[src/rtl/jxfer_pkg.sv]
// jxfer_pkg: shared types and helpers for the register-transfer sequencer.
package jxfer_pkg;
  localparam int NREGS = 4;
  localparam int REG_IDX_W = 2;
  typedef enum logic [1:0] {IDLE, ENABLE, SET, HOLD} state_t;
  function automatic logic [NREGS-1:0] dec(input logic [REG_IDX_W-1:0] i);
    return {{(NREGS-1){1'b0}}, 1'b1} << i;
  endfunction
endpackage

[src/rtl/jrr_arb2.sv]
// jrr_arb2: two-way round-robin arbiter; pointer moves past the winner on accept.
module jrr_arb2 (
  input  logic       clk,
  input  logic       rst_n,
  input  logic [1:0] valid,
  input  logic       accept,
  output logic [1:0] grant
);
  logic ptr;
  always_comb grant = &valid ? (ptr ? 2'b10 : 2'b01) : valid;
  always_ff @(posedge clk or negedge rst_n)
    if (!rst_n) ptr <= 1'b0;
    else if (accept) ptr <= grant[0];
endmodule

[src/rtl/jxfer_ctrl.sv]
// jxfer_ctrl: arbitrates two copy requesters and sequences en/set pulses on the
// latch-register bank; all bank-facing outputs come straight from flops.
module jxfer_ctrl
  import jxfer_pkg::*;
#(
  parameter int NREGS = 4
) (
  input  logic             clk,
  input  logic             rst_n,
  input  logic [1:0]       req_valid,
  input  logic [3:0]       req_src,
  input  logic [3:0]       req_dst,
  output logic [1:0]       req_ready,
  output logic [NREGS-1:0] reg_en,
  output logic [NREGS-1:0] reg_set,
  output logic             busy,
  output logic             done,
  output logic             done_id
);
  state_t state;
  logic [1:0] grant, src_in, dst_in, src, dst;
  logic accept, gid, id;
  jrr_arb2 u_arb (
    .clk(clk), .rst_n(rst_n), .valid(req_valid), .accept(accept), .grant(grant)
  );
  always_comb begin
    req_ready = (state == IDLE && rst_n) ? grant : 2'b00;
    accept    = |(req_valid & req_ready);
    gid       = grant[1];
    src_in    = gid ? req_src[3:2] : req_src[1:0];
    dst_in    = gid ? req_dst[3:2] : req_dst[1:0];
  end
  always_ff @(posedge clk or negedge rst_n)
    if (!rst_n) begin
      state   <= IDLE;
      src     <= '0;
      dst     <= '0;
      id      <= 1'b0;
      reg_en  <= '0;
      reg_set <= '0;
      busy    <= 1'b0;
      done    <= 1'b0;
      done_id <= 1'b0;
    end else begin
      case (state)
        IDLE: begin
          done <= 1'b0;
          if (accept) begin
            state  <= ENABLE;
            src    <= src_in;
            dst    <= dst_in;
            id     <= gid;
            reg_en <= dec(src_in);
            busy   <= 1'b1;
          end
        end
        // a self-copy would close a transparent latch loop, so it never sets
        ENABLE: begin
          state   <= SET;
          reg_set <= (src == dst) ? '0 : dec(dst);
        end
        SET: begin
          state   <= HOLD;
          reg_set <= '0;
        end
        HOLD: begin
          state   <= IDLE;
          reg_en  <= '0;
          busy    <= 1'b0;
          done    <= 1'b1;
          done_id <= id;
        end
        default: state <= IDLE;
      endcase
    end
endmodule

[config.mk]
export PLATFORM = ihp-sg13g2
export DESIGN_NAME = jxfer_ctrl
export DESIGN_NICKNAME = d
export VERILOG_FILES = /design/src/rtl/jxfer_pkg.sv /design/src/rtl/jrr_arb2.sv /design/src/rtl/jxfer_ctrl.sv
export SDC_FILE = /design/constraint.sdc
export NUM_CORES = 1
export LEC_CHECK = 0
export BUFFER_PORTS_ARGS = -buffer_cell sg13g2_buf_2
export CAP_MARGIN = 10
export CORE_AREA = 20 20 83 86
export CTS_BUF_LIST = sg13g2_buf_16
export CTS_CLUSTER_SIZE = 5
export DETAILED_ROUTE_END_ITERATION = 10
export DIE_AREA = 0 0 103 106
export PLACE_DENSITY_LB_ADDON = 0.1
export REMOVE_ABC_BUFFERS = 1
export SYNTH_ARGS = -nofsm -noshare
export SYNTH_HDL_FRONTEND = slang
export SYNTH_SLANG_ARGS = --single-unit
[constraint.sdc]
create_clock -name clk -period 0.85 [get_ports clk]
set_input_delay 0.0425 -clock clk [delete_from_list [all_inputs] [get_ports clk]]
set_output_delay 0.0425 -clock clk [all_outputs]
set_load 0.005 [all_outputs]
==> impl_metrics.yaml <==
outcome:
  status: "finished with violations"
  violations: "setup timing"
route:
  wl_per_cell_um: 21.84
  vias: 740
  drt_wl_total_um: 2927
  detail-route-antenna-nets: 0
  routed_via_density: 5.522
  drt-pass1-iter-count: 4
  drc_errors: 0
  drt_iter0_markers: 23
finish:
  final_layout_size_suffix_gt1_frac: 0.2985
  finalNonFillerCells: 134
  diodes: 0
  area_delta_synth_final_pct: 30.84
  layout.nets: 147
  post-route-cell-area_sq_um: 2255
  nFillCells: 208
timing:
  holdWs_ns: 0.1844
  drv_fanout: 0
  skew_ns: 0.0007240
  worst_slew_pin_slew_ns: 0.1974
  slew_headroom: 0.9213
  max_freq_mhz: 1159
  fin_ws_ns: -0.01252
  finalSetupViolCount: 2
  slew_violations: 0
  fin_crit_sh: 1.015
  rsz0062_at_grt: "yes"
  fin_crit_ns: 0.8625
  hold_viol_final: 0
clocking:
  h-tree-depth: 2
  clk_latency_ns: 0.13
  cts_buffers: 5
  clk_pin_slew_ns: 0.02
  clkSinkCount: 19
  cts_tree: "done"
  root_buffer: "buf_16"
  clockBufferDepth: 2
  ctsHoldBuffers: 0
setup_path:
  crit_path_max_incr_delay_ns: 0.17
  worstPathCellList: "o21ai_1, buf_8, mux2_1, mux2_2"
  arrival_ns: 0.87
  cp_max_fo: 8
  crit_path_start_kind: "flip-flop"
  critPathBufInv: 1
  crit_type: "reg -> reg"
  cp.required_ns: 0.86
  crit_family: "multiplexers"
  end_kind: "flip-flop"
  crit_slowest_cell: "dfrbpq_1"
placed_design:
  hpwlAfterDp_um: 2305
  io_buffers: 24
  post-place-ws_ns: -0.004461
  dp_cells: 123
  gp_congestion: 0.5212
  dpl_cell_area_sq_um: 1978
run:
  maxCapViolCount: 0
floorplan:
  top_level_ports: 25
  die_w_um: 103
  die_area_sq_um: 10920
  taps: 0
  coreArea_sq_um: 3774
  dieHeight_um: 106
  row_count: 16
  start_util: 0.4567
yosys:
  syn_area_sq_um: 1724
  synth_largest_area_cell: "dfrbpq_1"
  synth-seq-area-share: 0.5400
  synth_common_cells: "dfrbpq_1, mux2_1, o21ai_1"
  synth_seq_cells: 19
  yosysWarnings: 1
  synth_area_leaders: "dfrbpq_1, mux2_1, o21ai_1"
  netlist_instances: 90
  synth_flop_cell: "dfrbpq_1"
  synth_most_common_cell: "dfrbpq_1"
  postSynthAreaPerCell_sq_um: 19.15
  synth_top_area_frac: 0.5400
  synthDistinctLibCells: 20
global_route:
  grt_pass1_vias: 773
  grt_start_max_net_pins: 9
  grt.total_usage: 0.04027
  gr-total-overflow: 0
  antenna_found_initial: 0
  grt_pass1_wl_um: 4608
power:
  power_density_nw_per_um2: 1774
  ir_drop_v: 0.01087
  power_leakage_uw: 0.1097
  power.total_uw: 4000
min_path:
  hp-class: "in -> reg"
tightest hold or removal path, stage by stage:
cell and delay [ns]:
buf_2 0.07, inv_1 0.03, o21ai_1 0.06, o21ai_1 0.04
power by group:
group / internal [uW] / switching (uW) / total [uW]
combinational: 508 / 402 / 910
sequential: 1790 / 159 / 1950
clock: 858 / 287 / 1150
total: 3150 / 848 / 4000
per-layer routing:
metal	vias up	wire [um]	global-route usage
Metal3	0	1282	0.06550
Metal1	410	-	-
Metal4	0	0	0
Metal2	330	1645	0.1007
Metal5	-	0	0
flip-flops by register name (all words and copies together), names as in the netlist:
name and cells:
done_id 1, state 2, reg_en 4, id 1, done 1, u_arb.ptr 1
src 2, busy 1, dst 2, reg_set 4
what timing repair did:
item / CTS / global route
resized for setup: 0 / 5
pin swaps: 2 / 2
endpoints found under the setup margin: 4 / 16
setup buffers: 1 / 4
layout make-up:
| class | count | area, sq um | area share |
|---|---|---|---|
| flip-flops and latches | 19 | 934.4 | 0.4143 |
| multi-input cells | 60 | 675.0 | 0.2993 |
| repair buffers | 41 | 370.1 | 0.1641 |
| clock buffers | 5 | 226.8 | 0.1006 |
| inverters | 8 | 43.55 | 0.01931 |
| clock inverters | 1 | 5.443 | 0.002414 |
final timing paths:
check,start,to,slack [ns],cells past startpoint
min,req_valid[1],u_arb.ptr,0.18,4
max reg2reg,u_arb.ptr,src[1],-0.01,4
min reg2reg,reg_set[0],reg_set[0],0.28,2
max in group asynchronous,rst_n,reg_en[3],0.48,2
min in group asynchronous,rst_n,u_arb.ptr,0.31,2
max,u_arb.ptr,src[1],-0.01,4
kinds of logic (layout without fill, tap and decap cells):
logic type | count (synthesis) | after routing | share of synthesized area
flops | 19 | 19 | 0.5400
mux | 13 | 13 | 0.1400
simple gates | 27 | 27 | 0.1347
buf+inv | 11 | 55 | 0.06842
compound gates | 18 | 18 | 0.09998
xor+xnor | 2 | 2 | 0.01684
stage by stage:
step | setup TNS, ns | util
finish | -0.01770 | 0.5976
global route | -0.4497 | 0.5976
CTS | -0.02492 | 0.5875
detailed placement | -0.006890 | 0.5240
global placement | 0 | 0.5240
floorplan | -1.463 | -
cell usage in the layout, fill, tap and decap left out:
cell,Yosys,routed
mux2_2,3,3
buf_2,0,27
or2_1,3,3
dfrbpq_2,0,2
buf_8,0,1
xnor2_1,2,2
nand2_1,8,8
nand3b_1,1,1
nor3_1,1,1
mux2_1,10,10
a22oi_1,1,1
nand3_1,6,6
nor2_2,1,1
nor2_1,2,2
buf_1,0,12
o21ai_1,10,10
buf_16,1,5
inv_1,8,9
nand2b_1,4,4
a21o_1,2,2
a21oi_1,5,5
dfrbpq_1,19,17
and2_1,1,1
buf_4,2,1
No activity file was read; power rests on OpenSTA's default activity.
